## config.mk

```make
export PLATFORM = asap7
export DESIGN_NAME = cardiac_therapy_sequencer
export DESIGN_NICKNAME = d
export VERILOG_FILES = /design/src/rtl/cardiac_therapy_sequencer.sv
export SDC_FILE = /design/constraint.sdc
export NUM_CORES = 1
export LEC_CHECK = 0
export ABC_AREA = 1
export BUFFER_PORTS_ARGS = -buffer_cell BUFx2_ASAP7_75t_R
export CAP_MARGIN = 5
export CORE_UTILIZATION = 35
export CORNER = TC
export DETAILED_ROUTE_END_ITERATION = 10
export PLACE_DENSITY = 0.58
export SYNTH_ARGS = -nofsm -noshare
export SYNTH_HDL_FRONTEND = slang
export SYNTH_SLANG_ARGS = --single-unit
export TNS_END_PERCENT = 20
```

## constraint.sdc

```tcl
# times in ps, capacitances in fF
create_clock -name clk -period 610 [get_ports clk]
set_input_delay 122 -clock clk [delete_from_list [all_inputs] [get_ports clk]]
set_output_delay 122 -clock clk [all_outputs]
set_load 2 [all_outputs]
```

## src/rtl/cardiac_therapy_sequencer.sv

```systemverilog
// CPR / two-stage adenosine sequencer with persistence-filtered rhythm classification.
// Optional WEIGHT_DOSE_EN macro: weight-scaled dosing instead of fixed dose codes.
module cardiac_therapy_sequencer #(
  parameter int DATA_W      = 8,
  parameter int HR_LOW      = 50,
  parameter int HR_HIGH     = 120,
  parameter int PERSIST     = 4,
  parameter int TICK_DIV    = 1000,
  parameter int DOSE_TICKS  = 2,
  parameter int FLUSH_TICKS = 2,
  parameter int WAIT_TICKS  = 120,
  parameter int DOSE1_MG    = 6,
  parameter int DOSE2_MG    = 12,
  parameter int FLUSH_ML    = 20,
  parameter int DOSE_Q4     = 2
) (
  input  logic              clk,
  input  logic              rst,
  input  logic              sample_valid,
  input  logic [DATA_W-1:0] heart_rate,
  input  logic [DATA_W-1:0] patient_weight,
  output logic              cpr_activate,
  output logic              drug_delivery_activate,
  output logic [DATA_W-1:0] drug_dosage,
  output logic              dose_strobe,
  output logic              alarm,
  output logic [2:0]        state_o
);

  localparam int PW = (TICK_DIV > 1) ? $clog2(TICK_DIV) : 1;

  localparam logic [2:0] S_IDLE    = 3'd0;
  localparam logic [2:0] S_CPR     = 3'd1;
  localparam logic [2:0] S_DOSE1   = 3'd2;
  localparam logic [2:0] S_FLUSH1  = 3'd3;
  localparam logic [2:0] S_WAIT    = 3'd4;
  localparam logic [2:0] S_DOSE2   = 3'd5;
  localparam logic [2:0] S_FLUSH2  = 3'd6;
  localparam logic [2:0] S_LOCKOUT = 3'd7;

  localparam logic [1:0] C_NORM  = 2'd0;
  localparam logic [1:0] C_BRADY = 2'd1;
  localparam logic [1:0] C_TACHY = 2'd2;

  localparam logic [DATA_W-1:0] D1_MG = DATA_W'(DOSE1_MG);
  localparam logic [DATA_W-1:0] D2_MG = DATA_W'(DOSE2_MG);
  localparam logic [DATA_W-1:0] FL_ML = DATA_W'(FLUSH_ML);

  logic [2:0]        state, state_nx;
  logic [1:0]        cls, pcls, conf_cls, last_conf;
  logic [7:0]        pcnt, pcnt_nx;
  logic              confirm, conf_v;
  logic [PW-1:0]     presc;
  logic              tick;
  logic [15:0]       phase_cnt, phase_len;
  logic              phase_done;
  logic [DATA_W-1:0] dose1_cur, dose2_cur, dosage_nx;

  // NOTE: every signal assigned in always_comb gets a default first, so no latch is inferred.
  always_comb begin
    cls = C_NORM;
    if (heart_rate < DATA_W'(HR_LOW))       cls = C_BRADY;
    else if (heart_rate > DATA_W'(HR_HIGH)) cls = C_TACHY;

    pcnt_nx = pcnt;
    if (pcnt == 8'd0 || cls != pcls) pcnt_nx = 8'd1;
    else if (pcnt != 8'hFF)          pcnt_nx = pcnt + 8'd1;
  end

  // Asystole confirms at once; otherwise the count must have reached PERSIST.
  assign confirm = sample_valid && (pcnt_nx >= 8'(PERSIST) || heart_rate == '0);

  // NOTE: sequential state uses non-blocking assignments so all flops update together at the edge.
  always_ff @(posedge clk or posedge rst) begin
    if (rst) begin
      pcls      <= C_NORM;
      pcnt      <= 8'd0;
      conf_v    <= 1'b0;
      conf_cls  <= C_NORM;
      last_conf <= C_NORM;
    end else begin
      conf_v <= 1'b0;
      if (sample_valid) begin
        pcls <= cls;
        pcnt <= pcnt_nx;
        if (confirm) begin
          conf_v    <= 1'b1;
          conf_cls  <= cls;
          last_conf <= cls;
        end
      end
    end
  end

  assign tick = (presc == PW'(TICK_DIV - 1));

  always_comb begin
    phase_len = 16'd0;
    case (state)
      S_DOSE1, S_DOSE2:   phase_len = 16'(DOSE_TICKS);
      S_FLUSH1, S_FLUSH2: phase_len = 16'(FLUSH_TICKS);
      S_WAIT:             phase_len = 16'(WAIT_TICKS);
      default:            phase_len = 16'd0;
    endcase
  end

  assign phase_done = tick && (phase_cnt == phase_len - 16'd1);

  always_comb begin
    logic brady_c, tachy_c, norm_c;
    brady_c  = conf_v && conf_cls == C_BRADY;
    tachy_c  = conf_v && conf_cls == C_TACHY;
    norm_c   = conf_v && conf_cls == C_NORM;
    state_nx = state;
    case (state)
      S_IDLE:    if (brady_c) state_nx = S_CPR; else if (tachy_c) state_nx = S_DOSE1;
      S_CPR:     if (conf_v && !brady_c) state_nx = S_IDLE;
      S_DOSE1:   if (brady_c) state_nx = S_CPR; else if (phase_done) state_nx = S_FLUSH1;
      S_FLUSH1:  if (brady_c) state_nx = S_CPR; else if (phase_done) state_nx = S_WAIT;
      S_WAIT: begin
        if (brady_c)         state_nx = S_CPR;
        else if (norm_c)     state_nx = S_IDLE;
        else if (phase_done) state_nx = (last_conf == C_TACHY) ? S_DOSE2 : S_IDLE;
      end
      S_DOSE2:   if (brady_c) state_nx = S_CPR; else if (phase_done) state_nx = S_FLUSH2;
      S_FLUSH2:  if (brady_c) state_nx = S_CPR; else if (phase_done) state_nx = S_LOCKOUT;
      default:   if (brady_c) state_nx = S_CPR; else if (norm_c) state_nx = S_IDLE;
    endcase
  end

`ifdef WEIGHT_DOSE_EN
  logic [2*DATA_W-1:0] dose_prod, dose_scaled;
  logic [DATA_W-1:0]   dose1_calc, dose1_q;
  logic [DATA_W:0]     dose_dbl;

  assign dose_prod   = {{DATA_W{1'b0}}, patient_weight} * (2*DATA_W)'(DOSE_Q4);
  assign dose_scaled = dose_prod >> 4;
  assign dose1_calc  = (dose_scaled == '0) ? DATA_W'(1) :
                       (dose_scaled > (2*DATA_W)'(DOSE1_MG)) ? D1_MG :
                       dose_scaled[DATA_W-1:0];
  // The weight is sampled on the DOSE1 entry edge; the latched dose feeds dose2 later.
  assign dose1_cur   = (state == S_DOSE1) ? dose1_q : dose1_calc;
  assign dose_dbl    = {dose1_q, 1'b0};
  assign dose2_cur   = (dose_dbl > (DATA_W+1)'(DOSE2_MG)) ? D2_MG : dose_dbl[DATA_W-1:0];

  always_ff @(posedge clk or posedge rst) begin
    if (rst)                                         dose1_q <= '0;
    else if (state_nx == S_DOSE1 && state != S_DOSE1) dose1_q <= dose1_calc;
  end
`else
  logic unused_weight;
  assign unused_weight = ^patient_weight;
  assign dose1_cur     = D1_MG;
  assign dose2_cur     = D2_MG;
`endif

  always_comb begin
    dosage_nx = '0;
    case (state_nx)
      S_DOSE1:            dosage_nx = dose1_cur;
      S_DOSE2:            dosage_nx = dose2_cur;
      S_FLUSH1, S_FLUSH2: dosage_nx = FL_ML;
      default:            dosage_nx = '0;
    endcase
  end

  always_ff @(posedge clk or posedge rst) begin
    if (rst) begin
      state                  <= S_IDLE;
      presc                  <= '0;
      phase_cnt              <= 16'd0;
      cpr_activate           <= 1'b0;
      drug_delivery_activate <= 1'b0;
      drug_dosage            <= '0;
      dose_strobe            <= 1'b0;
      alarm                  <= 1'b0;
    end else begin
      state     <= state_nx;
      presc     <= tick ? '0 : presc + PW'(1);
      if (state_nx != state) phase_cnt <= 16'd0;
      else if (tick)         phase_cnt <= phase_cnt + 16'd1;
      cpr_activate           <= (state_nx == S_CPR);
      drug_delivery_activate <= (state_nx >= S_DOSE1 && state_nx <= S_FLUSH2);
      drug_dosage            <= dosage_nx;
      dose_strobe            <= (state_nx != state) &&
                                (state_nx == S_DOSE1 || state_nx == S_FLUSH1 ||
                                 state_nx == S_DOSE2 || state_nx == S_FLUSH2);
      alarm                  <= (state_nx == S_LOCKOUT);
    end
  end

  assign state_o = state;

endmodule

```

==> results.md, run 1 <==
- Setup repair after global routing left no endpoint under its margin.
- The number of fillers in the final layout is 765.
- The critical-path cell with the highest stage delay is DFFASRHQNx1_ASAP7_75t_R.
- The biggest area contributor in the post-synthesis netlist is DFFASRHQNx1_ASAP7_75t_R.
- The global-route wire length before repair is 1.44 mm.
- The maximum clock skew at final layout is 4.65 ps.
- The die outline area is 209 µm².
- For this run, design rule violations remaining after detail routing come to 0.
- The CTS buffer count is 5.
- STA classifies the critical path startpoint as a flop.
- For this run, the number of Yosys warnings is 1.
- The final-stage net count is 508.
- The maximum cell stage delay along the critical path is 122 ps.
- The site row count is 45.
- The top cell type's share of synthesized area is 34.9%.
- The hold buffer count at cts is 0.
- For this block, the routed nets add up to 825 µm of wire.
- The setup total negative slack is 0 ps.
- The final max-slew violation count is 0.
- Buffers added to address setup during post-CTS repair amount to 0.
- The number of different library cells used by synthesis comes to 32.
- Global routing finished with a remaining overflow of 0.
- In the layout the commonest cells are INVx1_ASAP7_75t_R, NOR2x1_ASAP7_75t_R, DFFASRHQNx1_ASAP7_75t_R, TIEHIx1_ASAP7_75t_R.
- The finished cells cover 60.4 µm².
- The time the worst path needs with I/O delays and setup is 515 ps.
- Compared with the post-synthesis result, the final layout area differs by 11.1%.
- Clock tree synthesis selected as its root buffer the cell BUFx4_ASAP7_75t_R.
- The maximum fanout along the worst path is 16.
- At the placement stage, the worst setup path has a slack of 98.6 ps.
- The largest buffer count on any clock path is 2.
- The share of the Yosys chip area taken by registers is 34.9%.
- The detailed router put a total of 348 µm of wire on M2.
- Dividing the detail-routed wire length by the instance count gives 1.42 µm.
- The family with the most delay on the worst path is simple AND/OR/NAND/NOR gates.
- The initial core utilization is 36.0%.
- The first detailed-routing pass took 4 iterations.
- Summed over all nets, the half-perimeter wirelength after detailed placement is 653 µm.
- At the pin with the least slew margin, the transition time is 220 ps.
- The M4 routed wirelength is 40 µm.
- The I/O pin count is 34.
- The via count of the first global-routing pass is 3,368.
- The tree built by TritonCTS fans out to 50 sinks.
- The power density relative to cell area is 3520 mW/mm².
- Data on the critical path arrives at its endpoint at 569 ps.
- The post-cts sizing count is 0.
- The total standard cell area after synthesis is 54.3 µm².
- In the detailed route, the total length drawn on M3 is 416 µm.
- Across the run, the number of max-cap violations was 0.
- The signal on the critical path passes through NOR2x2 -> NAND2x2 -> INVx2 -> NOR2x2 -> AOI21x1 -> AOI21x1 -> NAND3x1 -> AOI21x1 -> INVx1 -> AOI21x1 -> NOR2x1 -> OAI21x1 -> BUFx3 -> NOR2x2.
- The clock input transition at the sequential cells of the worst setup and hold paths is 30 ps.
- Data on the critical path is required at its endpoint by 664 ps.
- Synthesis produced a netlist whose cell count is 421.
- The headroom to the max-slew limit is 31.3%.
- In this run the standard cell core region covers 151 µm².
- Entering global routing, the biggest net connects 51 pins.
- The number of flip-flops and latches in the synthesized netlist is 50.
- TritonCTS built the clock tree.
- Cells fill 40.0% of the core in the end.
- The deepest level of the CTS H-tree is 2.
- The number of buffers added on ports is 21.
- Static timing analysis puts the maximum clock frequency at 1.94 GHz.
- The minimum setup slack in the final design is 94.8 ps.
- The run finished with clean final reports.
- The repair_antennas step left the layout with diodes totalling 0.
- Setup violations remaining at the end of the flow were counted as 0.
- The leakage power is 45.9 nW.
- By instance count, the cell type seen most on the critical path is AOI21x1_ASAP7_75t_R.
- The library cell used most frequently in the layout, excluding fill and tap cells, is INVx1_ASAP7_75t_R.
- VDD sags by at most 1.39 mV.
- In the global route stage, overall resource usage came out at 5.25%.
- Once detail routing completed, the nets flagged for antenna violations numbered 0.
- The latest clock arrival within the worst-skew pair is 61 ps.
- The fraction of the cycle the final worst path needs is 84.5%.
- By area the synthesized netlist is led by DFFASRHQNx1_ASAP7_75t_R, NOR2x1_ASAP7_75t_R, OAI21x1_ASAP7_75t_R.
- The class of the most critical setup path is reg2reg.
- The die is 14.5 µm wide.
- The average via count per standard cell is 5.86.
- The final number of hold-violating endpoints is 0.
- The per-instance average area after synthesis is 0.129 µm².
- The buffering stage count on the worst path with inverters included is 3.
- The worst setup path is captured at a flop.
- The routability congestion estimate is 0.537.
- The min-delay analysis places its worst path in the category reg2reg.
- The share of post-route cells with drive strength above 1 is 18.6%.
- The vias after detailed routing is 3,397.
- Once placement finished, the instance area stood at 59.3 µm².
- The die is 14.5 µm tall.
- The DRC marker count from the first detailed-route iteration is 75.
- After layout, the design draws a total of 0.000212 W.
-- metrics by stage --
stage,cells,hold WS [ps]
2_1_floorplan,473,53.0
3_3_place_gp,572,54.7
3_5_place_dp,572,55.4
4_1_cts,580,56.3
5_1_grt,580,58.6
6_report,580,56.2
-- worst register-to-register path: cells and delay by family, from the launching register on --
kind                   cells  stage delay (ps)
buffers and inverters      3               89
AND/OR/NAND/NOR            6              173
AO/OA/AOI/OAI              5              126
flip-flops                 1              122
-- synth_stat cells --
library cell / number
OR5x1_ASAP7_75t_R: 2
OR3x1_ASAP7_75t_R: 13
OA21x2_ASAP7_75t_R: 5
BUFx6f_ASAP7_75t_R: 1
INVx6_ASAP7_75t_R: 2
AO21x1_ASAP7_75t_R: 15
NOR2x2_ASAP7_75t_R: 14
AOI21x1_ASAP7_75t_R: 26
NAND2x2_ASAP7_75t_R: 5
NOR3x1_ASAP7_75t_R: 5
INVx1_ASAP7_75t_R: 73
XOR2x2_ASAP7_75t_R: 14
AND2x4_ASAP7_75t_R: 1
BUFx12f_ASAP7_75t_R: 3
AND2x2_ASAP7_75t_R: 10
OR2x2_ASAP7_75t_R: 1
INVx2_ASAP7_75t_R: 2
TIELOx1_ASAP7_75t_R: 1
TIEHIx1_ASAP7_75t_R: 1
AND4x1_ASAP7_75t_R: 4
XNOR2x2_ASAP7_75t_R: 4
NOR2x1_ASAP7_75t_R: 67
AND3x1_ASAP7_75t_R: 10
NAND3x1_ASAP7_75t_R: 13
OAI21x1_ASAP7_75t_R: 32
OA211x2_ASAP7_75t_R: 1
OR4x1_ASAP7_75t_R: 3
DFFASRHQNx1_ASAP7_75t_R: 50
BUFx2_ASAP7_75t_R: 9
NAND2x1_ASAP7_75t_R: 32
INVx3_ASAP7_75t_R: 1
AO32x1_ASAP7_75t_R: 1
-- cell type report --
cell class	instances	area [µm²]	area share [%]
tap	90	2.62	4.35
multi-input combinational	278	30.1	49.9
clock inverter	2	0.394	0.652
timing repair buffer	22	1.62	2.68
inverter	78	3.63	6.01
tie	54	2.36	3.91
sequential	50	19.0	31.4
clock buffer	6	0.685	1.14
-- final timing paths --
path,from,to,slack [ps],cells after the start
min in group asynchronous,rst,presc[2],109,2
setup / recovery,state_o[0],phase_cnt[1],95,14
setup reg to reg,state_o[0],phase_cnt[1],95,14
hold reg to reg,presc[0],presc[0],56,0
max in group asynchronous,rst,drug_dosage[3],457,2
hold / removal,presc[0],presc[0],56,0
-- sequential cells by signal, summed over array words and instances (netlist names), 2 cells and up --
signal and count:
presc 10, state_o 3, drug_dosage 4, last_conf 2, phase_cnt 16, pcls 2
pcnt 8
-- power by group --
part	internal, W	total, W	switching (W)
Clock	0.0000223	0.0000556	0.0000333
Combinational	0.0000237	0.0000779	0.0000542
Sequential	0.0000682	0.0000788	0.0000106
Total	0.000114	0.000212	0.0000981
-- metal layers --
metal  share of wire (%)  track usage (%)
M4                   4.8             1.60
M3                    50             10.9
M2                    42             11.4
M6                     0                0
M7                     0                0
M5                   2.5             1.67
-- kinds of logic after synthesis --
group	share of synthesized area, %
buffers and inverters	9.58
DFF	34.9
and+or+nand+nor	33.8
xor gates and xnor gates	5.31
other	0.161
AOI/OAI and AO/OA	16.2
(Power assumes the default switching activity.)
==> run 2, diff against run 1 <==
==> constraint.sdc (replaced) <==
# times in ps, capacitances in fF
create_clock -name clk -period 500 [get_ports clk]
set_input_delay 100 -clock clk [delete_from_list [all_inputs] [get_ports clk]]
set_output_delay 100 -clock clk [all_outputs]
set_load 2 [all_outputs]
==> results.md, run 2 (synthesis results as in run 1) <==
- The final max-slew violation count is 0 (unchanged).
- The data arrival time of the critical path is 493 ps (was 569 ps).
- The latest clock arrival within the worst-skew pair is 60 ps (was 61 ps).
- The category of the worst setup path launch point is a flop (unchanged).
- The kind of end point of the critical path is a flop (unchanged).
- The overall fraction of global-route tracks in use was 5.40% (was 5.25%).
- Setup repair after global routing missed its margin: false (unchanged).
- The maximum vdd ir drop was 1.93 mV (was 1.39 mV).
- The routability congestion estimate is 0.519 (was 0.537).
- The CTS root buffer is BUFx4_ASAP7_75t_R (unchanged).
- The post-cts sizing count is 0 (unchanged).
- The core utilization of the finished layout is 40.2% (was 40.0%).
- The I/O pin count is 34 (unchanged).
- The post-detailed-route DRC marker count was 0 (unchanged).
- The number of setup violations in the final report came to 0 (unchanged).
- The maximum cell stage delay along the critical path came to 59 ps (was 122 ps).
- The vias after detailed routing is 3,438 (was 3,397).
- The largest buffer count on any clock path was 2 (unchanged).
- The family with the most delay on the worst path is simple AND/OR/NAND/NOR gates (unchanged).
- The flip-flop count of the largest register, all copies and words added is 16 (unchanged).
- The critical path data required time is 543 ps (was 664 ps).
- The share of post-route cells with drive strength above 1 was 19.2% (was 18.6%).
- The headroom to the max-slew limit was 29.1% (was 31.3%).
- The number of buffers added on ports came to 21 (unchanged).
- The overall routed net length was 857 µm (was 825 µm).
- Most frequent cells in the layout: INVx1_ASAP7_75t_R, NOR2x1_ASAP7_75t_R, DFFASRHQNx1_ASAP7_75t_R, TIEHIx1_ASAP7_75t_R (unchanged).
- The buffering stage count on the worst path with inverters included was 5 (was 3).
- The via count of the first global-routing pass is 3,393 (was 3,368).
- The time the worst path needs with I/O delays and setup is 450 ps (was 515 ps).
- The hold buffer count at cts was 0 (unchanged).
- The horizontal extent of the die is 14.5 µm (unchanged).
- The maximum clock skew at final layout is 3.74 ps (was 4.65 ps).
- The initial core utilization is 36.0% (unchanged).
- The fraction of the cycle the final worst path needs is 90.0% (was 84.5%).
- The critical-path cell with the highest stage delay is DFFASRHQNx1_ASAP7_75t_R (unchanged).
- The average routed wire per standard cell is 1.47 µm (was 1.42 µm).
- Result of the run: completed (unchanged).
- The TritonCTS clock tree is done (unchanged).
- The total instance count after detailed placement is 576 (was 572).
- List of cells traversed by the critical path: BUFx3 -> NOR2x2 -> NAND2x2 -> INVx2 -> NOR2x2 -> AOI21x1 -> INVx1 -> OAI21x1 -> NOR2x1 -> AOI21x1 -> INVx1 -> NOR3x1 -> AOI21x1 -> OAI21x1 -> BUFx6f -> NOR2x2 (was NOR2x2 -> NAND2x2 -> INVx2 -> NOR2x2 -> AOI21x1 -> AOI21x1 -> NAND3x1 -> AOI21x1 -> INVx1 -> AOI21x1 -> NOR2x1 -> OAI21x1 -> BUFx3 -> NOR2x2).
- The most common cell after layout, fill and taps aside is INVx1_ASAP7_75t_R (unchanged).
- The maximum number of pins on one net before global-route repair was 51 (unchanged).
- The count of TritonRoute iterations in the first routing pass was 4 (unchanged).
- The CTS buffer count is 5 (unchanged).
- The power density relative to cell area was 4440 mW/mm² (was 3520 mW/mm²).
- The register with the most flip-flops is phase_cnt (unchanged).
- The die outline area is 209 µm² (unchanged).
- The kind of path behind the tightest hold check is reg2reg (unchanged).
- The class of the most critical setup path is reg2reg (unchanged).
- The total half-perimeter wirelength after legalization and detailed placement was 675 µm (was 653 µm).
- The buffer count from post-CTS setup fixing was 0 (unchanged).
- The average via count per standard cell was 5.89 (was 5.86).
- The count of antenna-violating nets left after detailed routing was 0 (unchanged).
- The DRC marker count from the first detailed-route iteration is 55 (was 75).
- The clock sink total is 50 (unchanged).
- The signed area change from the synthesized netlist to the final layout is 11.6% (was 11.1%).
- The site row count came to 45 (unchanged).
- The leakage power was 47.0 nW (was 45.9 nW).
- The transition at the pin with the smallest max-transition slack is 227 ps (was 220 ps).
- Largest regs: phase_cnt x16, presc x10, pcnt x8 (unchanged).
- The final number of hold-violating endpoints was 0 (unchanged).
- The final global-route overflow total was 0 (unchanged).
- The setup total negative slack was 0 ps (unchanged).
- The final-stage net count is 512 (was 508).
- The global-route wire length before repair is 1.49 mm (was 1.44 mm).
- The final cell count without fillers is 584 (was 580).
- The highest attainable clock frequency is 2.22 GHz (was 1.94 GHz).
- The deepest level of the CTS H-tree is 2 (unchanged).
- The maximum fanout along the worst path was 16 (unchanged).
- The worst hold margin is 57.3 ps (was 56.2 ps).
- The placeable core area is 151 µm² (unchanged).
- The number of max-capacitance violations reported is 0 (unchanged).
- The clock input transition at the sequential cells of the worst setup and hold paths came to 29 ps (was 30 ps).
- The height of the chip came to 14.5 µm (unchanged).
- The antenna cell count is 0 (unchanged).
run 2: worst paths after layout:
path	from	endpoint	slack (ps)	depth (start not counted)
setup / recovery	state_o[0]	phase_cnt[5]	50	16
hold / removal	presc[7]	presc[7]	57	1
setup reg to reg	state_o[0]	phase_cnt[5]	50	16
hold reg to reg	presc[7]	presc[7]	57	1
max in group asynchronous	rst	state_o[2]	364	2
min in group asynchronous	rst	pcnt[5]	87	2
run 2: where the power goes:
group	switching [W]	leakage, nW	internal (W)
registers	0.00000761	7.44	0.0000832
clock network	0.0000401	1.20	0.0000329
logic	0.0000728	38.3	0.0000326
total	0.000121	47.0	0.000149
run 2: metal layers:
metal  wire length (µm)  part of all wire (%)  global-route usage (%)
M3                  441                    51                    11.2
M5                   20                   2.3                    1.81
M4                   39                   4.6                    1.60
M6                    0                     0                       0
M7                    0                     0                       0
M2                  356                    42                    11.7
run 2: per-stage QoR:
step	setup WS [ps]	cell area, µm²	power (W)
2_1_floorplan	78.5	56.6	0.000193
3_3_place_gp	57.7	59.7	0.000199
3_5_place_dp	50.6	59.7	0.000200
4_1_cts	55.2	60.7	0.000272
5_1_grt	31.5	60.7	0.000281
6_report	50.1	60.7	0.000269
run 2: layout make-up:
class	count	area, µm²
multi-input combinational	278	30.1
fill	780	90.3
tap	90	2.62
inverter	78	3.63
clock inverter	1	0.102
clock buffer	7	0.860
timing repair buffer	26	2.03
sequential	50	19.0
tie	54	2.36
run 2: worst register-to-register path: stages (launching register included):
cell and delay (ps):
DFFASRHQNx1_ASAP7_75t_R 59, BUFx3_ASAP7_75t_R 37, NOR2x2_ASAP7_75t_R 29, NAND2x2_ASAP7_75t_R 25, INVx2_ASAP7_75t_R 22, NOR2x2_ASAP7_75t_R 19, AOI21x1_ASAP7_75t_R 16, INVx1_ASAP7_75t_R 16
OAI21x1_ASAP7_75t_R 29, NOR2x1_ASAP7_75t_R 26, AOI21x1_ASAP7_75t_R 21, INVx1_ASAP7_75t_R 17, NOR3x1_ASAP7_75t_R 26, AOI21x1_ASAP7_75t_R 20, OAI21x1_ASAP7_75t_R 15, BUFx6f_ASAP7_75t_R 33
NOR2x2_ASAP7_75t_R 23
==> run 3, diff against run 2 <==
==> constraint.sdc (replaced) <==
# times in ps, capacitances in fF
create_clock -name clk -period 580 [get_ports clk]
set_input_delay 116 -clock clk [delete_from_list [all_inputs] [get_ports clk]]
set_output_delay 116 -clock clk [all_outputs]
set_load 2 [all_outputs]
==> results.md, run 3 (synthesis results as in run 1) <==
- Result of the run: completed (unchanged).
- The cell area after placement is 59.5 µm² (was 59.7 µm²).
- The largest buffer count on any clock path is 2 (unchanged).
- The maximum vdd ir drop is 1.41 mV (was 1.93 mV).
- The setup total negative slack is 0 ps (unchanged).
- The post-detailed-route DRC marker count is 0 (unchanged).
- The critical path data required time is 633 ps (was 543 ps).
- The highest attainable clock frequency is 1.98 GHz (was 2.22 GHz).
- The vias after detailed routing is 3,383 (was 3,438).
- The number of fillers in the final layout is 719 (was 780).
- The headroom to the max-slew limit is 32.3% (was 29.1%).
- The post-placement setup slack is 80.2 ps (was 50.6 ps).
- The DRC marker count from the first detailed-route iteration came to 30 (was 55).
- The deepest level of the CTS H-tree is 2 (unchanged).
- The transition at the pin with the smallest max-transition slack is 217 ps (was 227 ps).
- The minimum setup slack in the final design came to 75.7 ps (was 50.1 ps).
- The count of antenna-violating nets left after detailed routing came to 0 (unchanged).
- The flip-flop count of the largest register, all copies and words added is 16 (unchanged).
- The CTS buffer count is 5 (unchanged).
- The final max-slew violation count came to 0 (unchanged).
- The critical-path cell with the highest stage delay is DFFASRHQNx1_ASAP7_75t_R (unchanged).
- The most frequent cell on the critical path is AOI21x1_ASAP7_75t_R.
- The fraction of the cycle the final worst path needs is 86.9% (was 90.0%).
- The antenna cell count is 0 (unchanged).
- The count of TritonRoute iterations in the first routing pass is 3 (was 4).
- The launch instance of the worst register-to-register path is state_o[0] (unchanged).
- Most frequent cells in the layout: INVx1_ASAP7_75t_R, NOR2x1_ASAP7_75t_R, DFFASRHQNx1_ASAP7_75t_R, TIEHIx1_ASAP7_75t_R (unchanged).
- The overall fraction of global-route tracks in use came to 5.29% (was 5.40%).
- The final cell count without fillers is 582 (was 584).
- The kind of end point of the critical path is a flop (unchanged).
- The average via count per standard cell came to 5.81 (was 5.89).
- The routability congestion estimate is 0.537 (was 0.519).
- The register with the most flip-flops is phase_cnt (unchanged).
- The site row count is 45 (unchanged).
- The I/O pin count is 34 (unchanged).
- The final number of hold-violating endpoints is 0 (unchanged).
- The overall routed net length is 841 µm (was 857 µm).
- The multi-input logic area is 30.1 µm² (unchanged).
- The number of buffers added on ports is 21 (unchanged).
- The CTS root buffer is BUFx4_ASAP7_75t_R (unchanged).
- The average routed wire per standard cell is 1.45 µm (was 1.47 µm).
- The kind of path behind the tightest hold check is reg2reg (unchanged).
- The clock sink total is 50 (unchanged).
- The global-route wire length before repair is 1.45 mm (was 1.49 mm).
- The die outline area was 209 µm² (unchanged).
- The TritonCTS clock tree is done (unchanged).
- The time the worst path needs with I/O delays and setup is 504 ps (was 450 ps).
- The maximum clock skew at final layout is 3.92 ps (was 3.74 ps).
- The total instance count after detailed placement is 574 (was 576).
- The maximum cell stage delay along the critical path is 116 ps (was 59 ps).
- The horizontal extent of the die was 14.5 µm (unchanged).
- The post-cts sizing count is 0 (unchanged).
- The buffer count from post-CTS setup fixing is 0 (unchanged).
- The launching instance or port of the critical path is state_o[0] (unchanged).
- The clock input transition at the sequential cells of the worst setup and hold paths came to 29 ps (about the same).
- The area of all sequential standard cells came to 19.0 µm² (unchanged).
- The leakage power is 46.4 nW (was 47.0 nW).
- The total half-perimeter wirelength after legalization and detailed placement is 665 µm (was 675 µm).
- The maximum fanout along the worst path is 16 (unchanged).
- List of cells traversed by the critical path: NOR2x2 -> NAND2x2 -> INVx2 -> NOR2x2 -> AOI21x1 -> AOI21x1 -> NAND3x1 -> AOI21x1 -> INVx1 -> AOI21x1 -> NOR2x1 -> OAI21x1 -> BUFx3 -> NOR2x1 (was BUFx3 -> NOR2x2 -> NAND2x2 -> INVx2 -> NOR2x2 -> AOI21x1 -> INVx1 -> OAI21x1 -> NOR2x1 -> AOI21x1 -> INVx1 -> NOR3x1 -> AOI21x1 -> OAI21x1 -> BUFx6f -> NOR2x2).
- The share of post-route cells with drive strength above 1 was 18.9% (was 19.2%).
- The number of setup violations in the final report is 0 (unchanged).
- The power density relative to cell area is 3720 mW/mm² (was 4440 mW/mm²).
- Setup repair after global routing missed its margin: false (unchanged).
- The number of max-capacitance violations reported is 0 (unchanged).
- The final global-route overflow total was 0 (unchanged).
- The signed area change from the synthesized netlist to the final layout is 11.1% (was 11.6%).
- The most common cell after layout, fill and taps aside is INVx1_ASAP7_75t_R (unchanged).
- The via count of the first global-routing pass came to 3,252 (was 3,393).
- The initial core utilization is 36.0% (unchanged).
- The category of the worst setup path launch point is a flop (unchanged).
- The height of the chip is 14.5 µm (unchanged).
- The final-stage net count is 510 (was 512).
- The placeable core area is 151 µm² (unchanged).
- Largest regs: phase_cnt x16, presc x10, pcnt x8 (unchanged).
- The maximum number of pins on one net before global-route repair came to 51 (unchanged).
- The hold buffer count at cts is 0 (unchanged).
- The latest clock arrival within the worst-skew pair is 61 ps (was 60 ps).
- The worst min-delay path startpoint is presc[0] (was presc[7]).
- The class of the most critical setup path is reg2reg (unchanged).
- The final cell area excluding filler cells was 60.3 µm² (was 60.7 µm²).
- The data arrival time of the critical path is 558 ps (was 493 ps).
-- run 3: cell count changes in the layout (fill, tap and decap cells not counted) --
cell                previous run  this run
BUFx6f_ASAP7_75t_R             1         0
INVx5_ASAP7_75t_R              1         0
BUFx3_ASAP7_75t_R              4         3
INVx4_ASAP7_75t_R              0         1
INVx6_ASAP7_75t_R              2         3
BUFx8_ASAP7_75t_R              2         1
-- run 3: area by class of cell --
cell class	count	area share, %
Clock buffer	6	1.14
Clock inverter	2	0.338
Inverter	78	6.02
Multi-Input combinational cell	278	49.9
Sequential cell	50	31.4
Tap cell	90	4.35
Tie cell	54	3.91
Timing Repair Buffer	24	2.97
-- run 3: worst max-delay path, delay by kind of cell, from the launching register on --
kind	cells	cell delay [ps]
AO/OA/AOI/OAI	5	127
flip-flops	1	116
buffers and inverters	3	84
AND/OR/NAND/NOR	6	151
-- run 3: power breakdown --
group / total, W / leakage [nW] / internal (W) / switching [W]
Sequential: 0.0000826 / 7.44 / 0.0000717 / 0.0000108
Combinational: 0.0000834 / 37.8 / 0.0000257 / 0.0000576
Clock: 0.0000585 / 1.09 / 0.0000236 / 0.0000349
Total: 0.000224 / 46.4 / 0.000121 / 0.000103
-- run 3: path summary, 6_finish.rpt --
path | to | slack [ps] | cells past startpoint
hold / removal | presc[0] | 57 | 0
hold reg to reg | presc[0] | 57 | 0
setup reg to reg | phase_cnt[12] | 76 | 14
max in group asynchronous | state_o[2] | 434 | 2
setup / recovery | phase_cnt[12] | 76 | 14
min in group asynchronous | presc[0] | 104 | 2
-- run 3: per-layer routing --
layer	routed length (µm)	up-vias	global-route usage [%]	share of wire, %
M3	435	91	11.0	52
M5	21	0	1.71	2.5
M4	49	17	1.60	5.8
M2	336	1876	11.4	40
M1	-	1399	-	-
M6	0	0	0	0
M7	0	-	0	0
-- run 3: stage by stage --
step / hold WS (ps) / power (W) / util [%]
after floorplan: 53.0 / 0.000166 / -
after CTS: 56.5 / 0.000228 / 40.0
after global placement: 54.7 / 0.000168 / 39.4
after global routing: 57.8 / 0.000236 / 40.0
after detailed placement: 55.2 / 0.000169 / 39.4
final: 57.0 / 0.000224 / 40.0
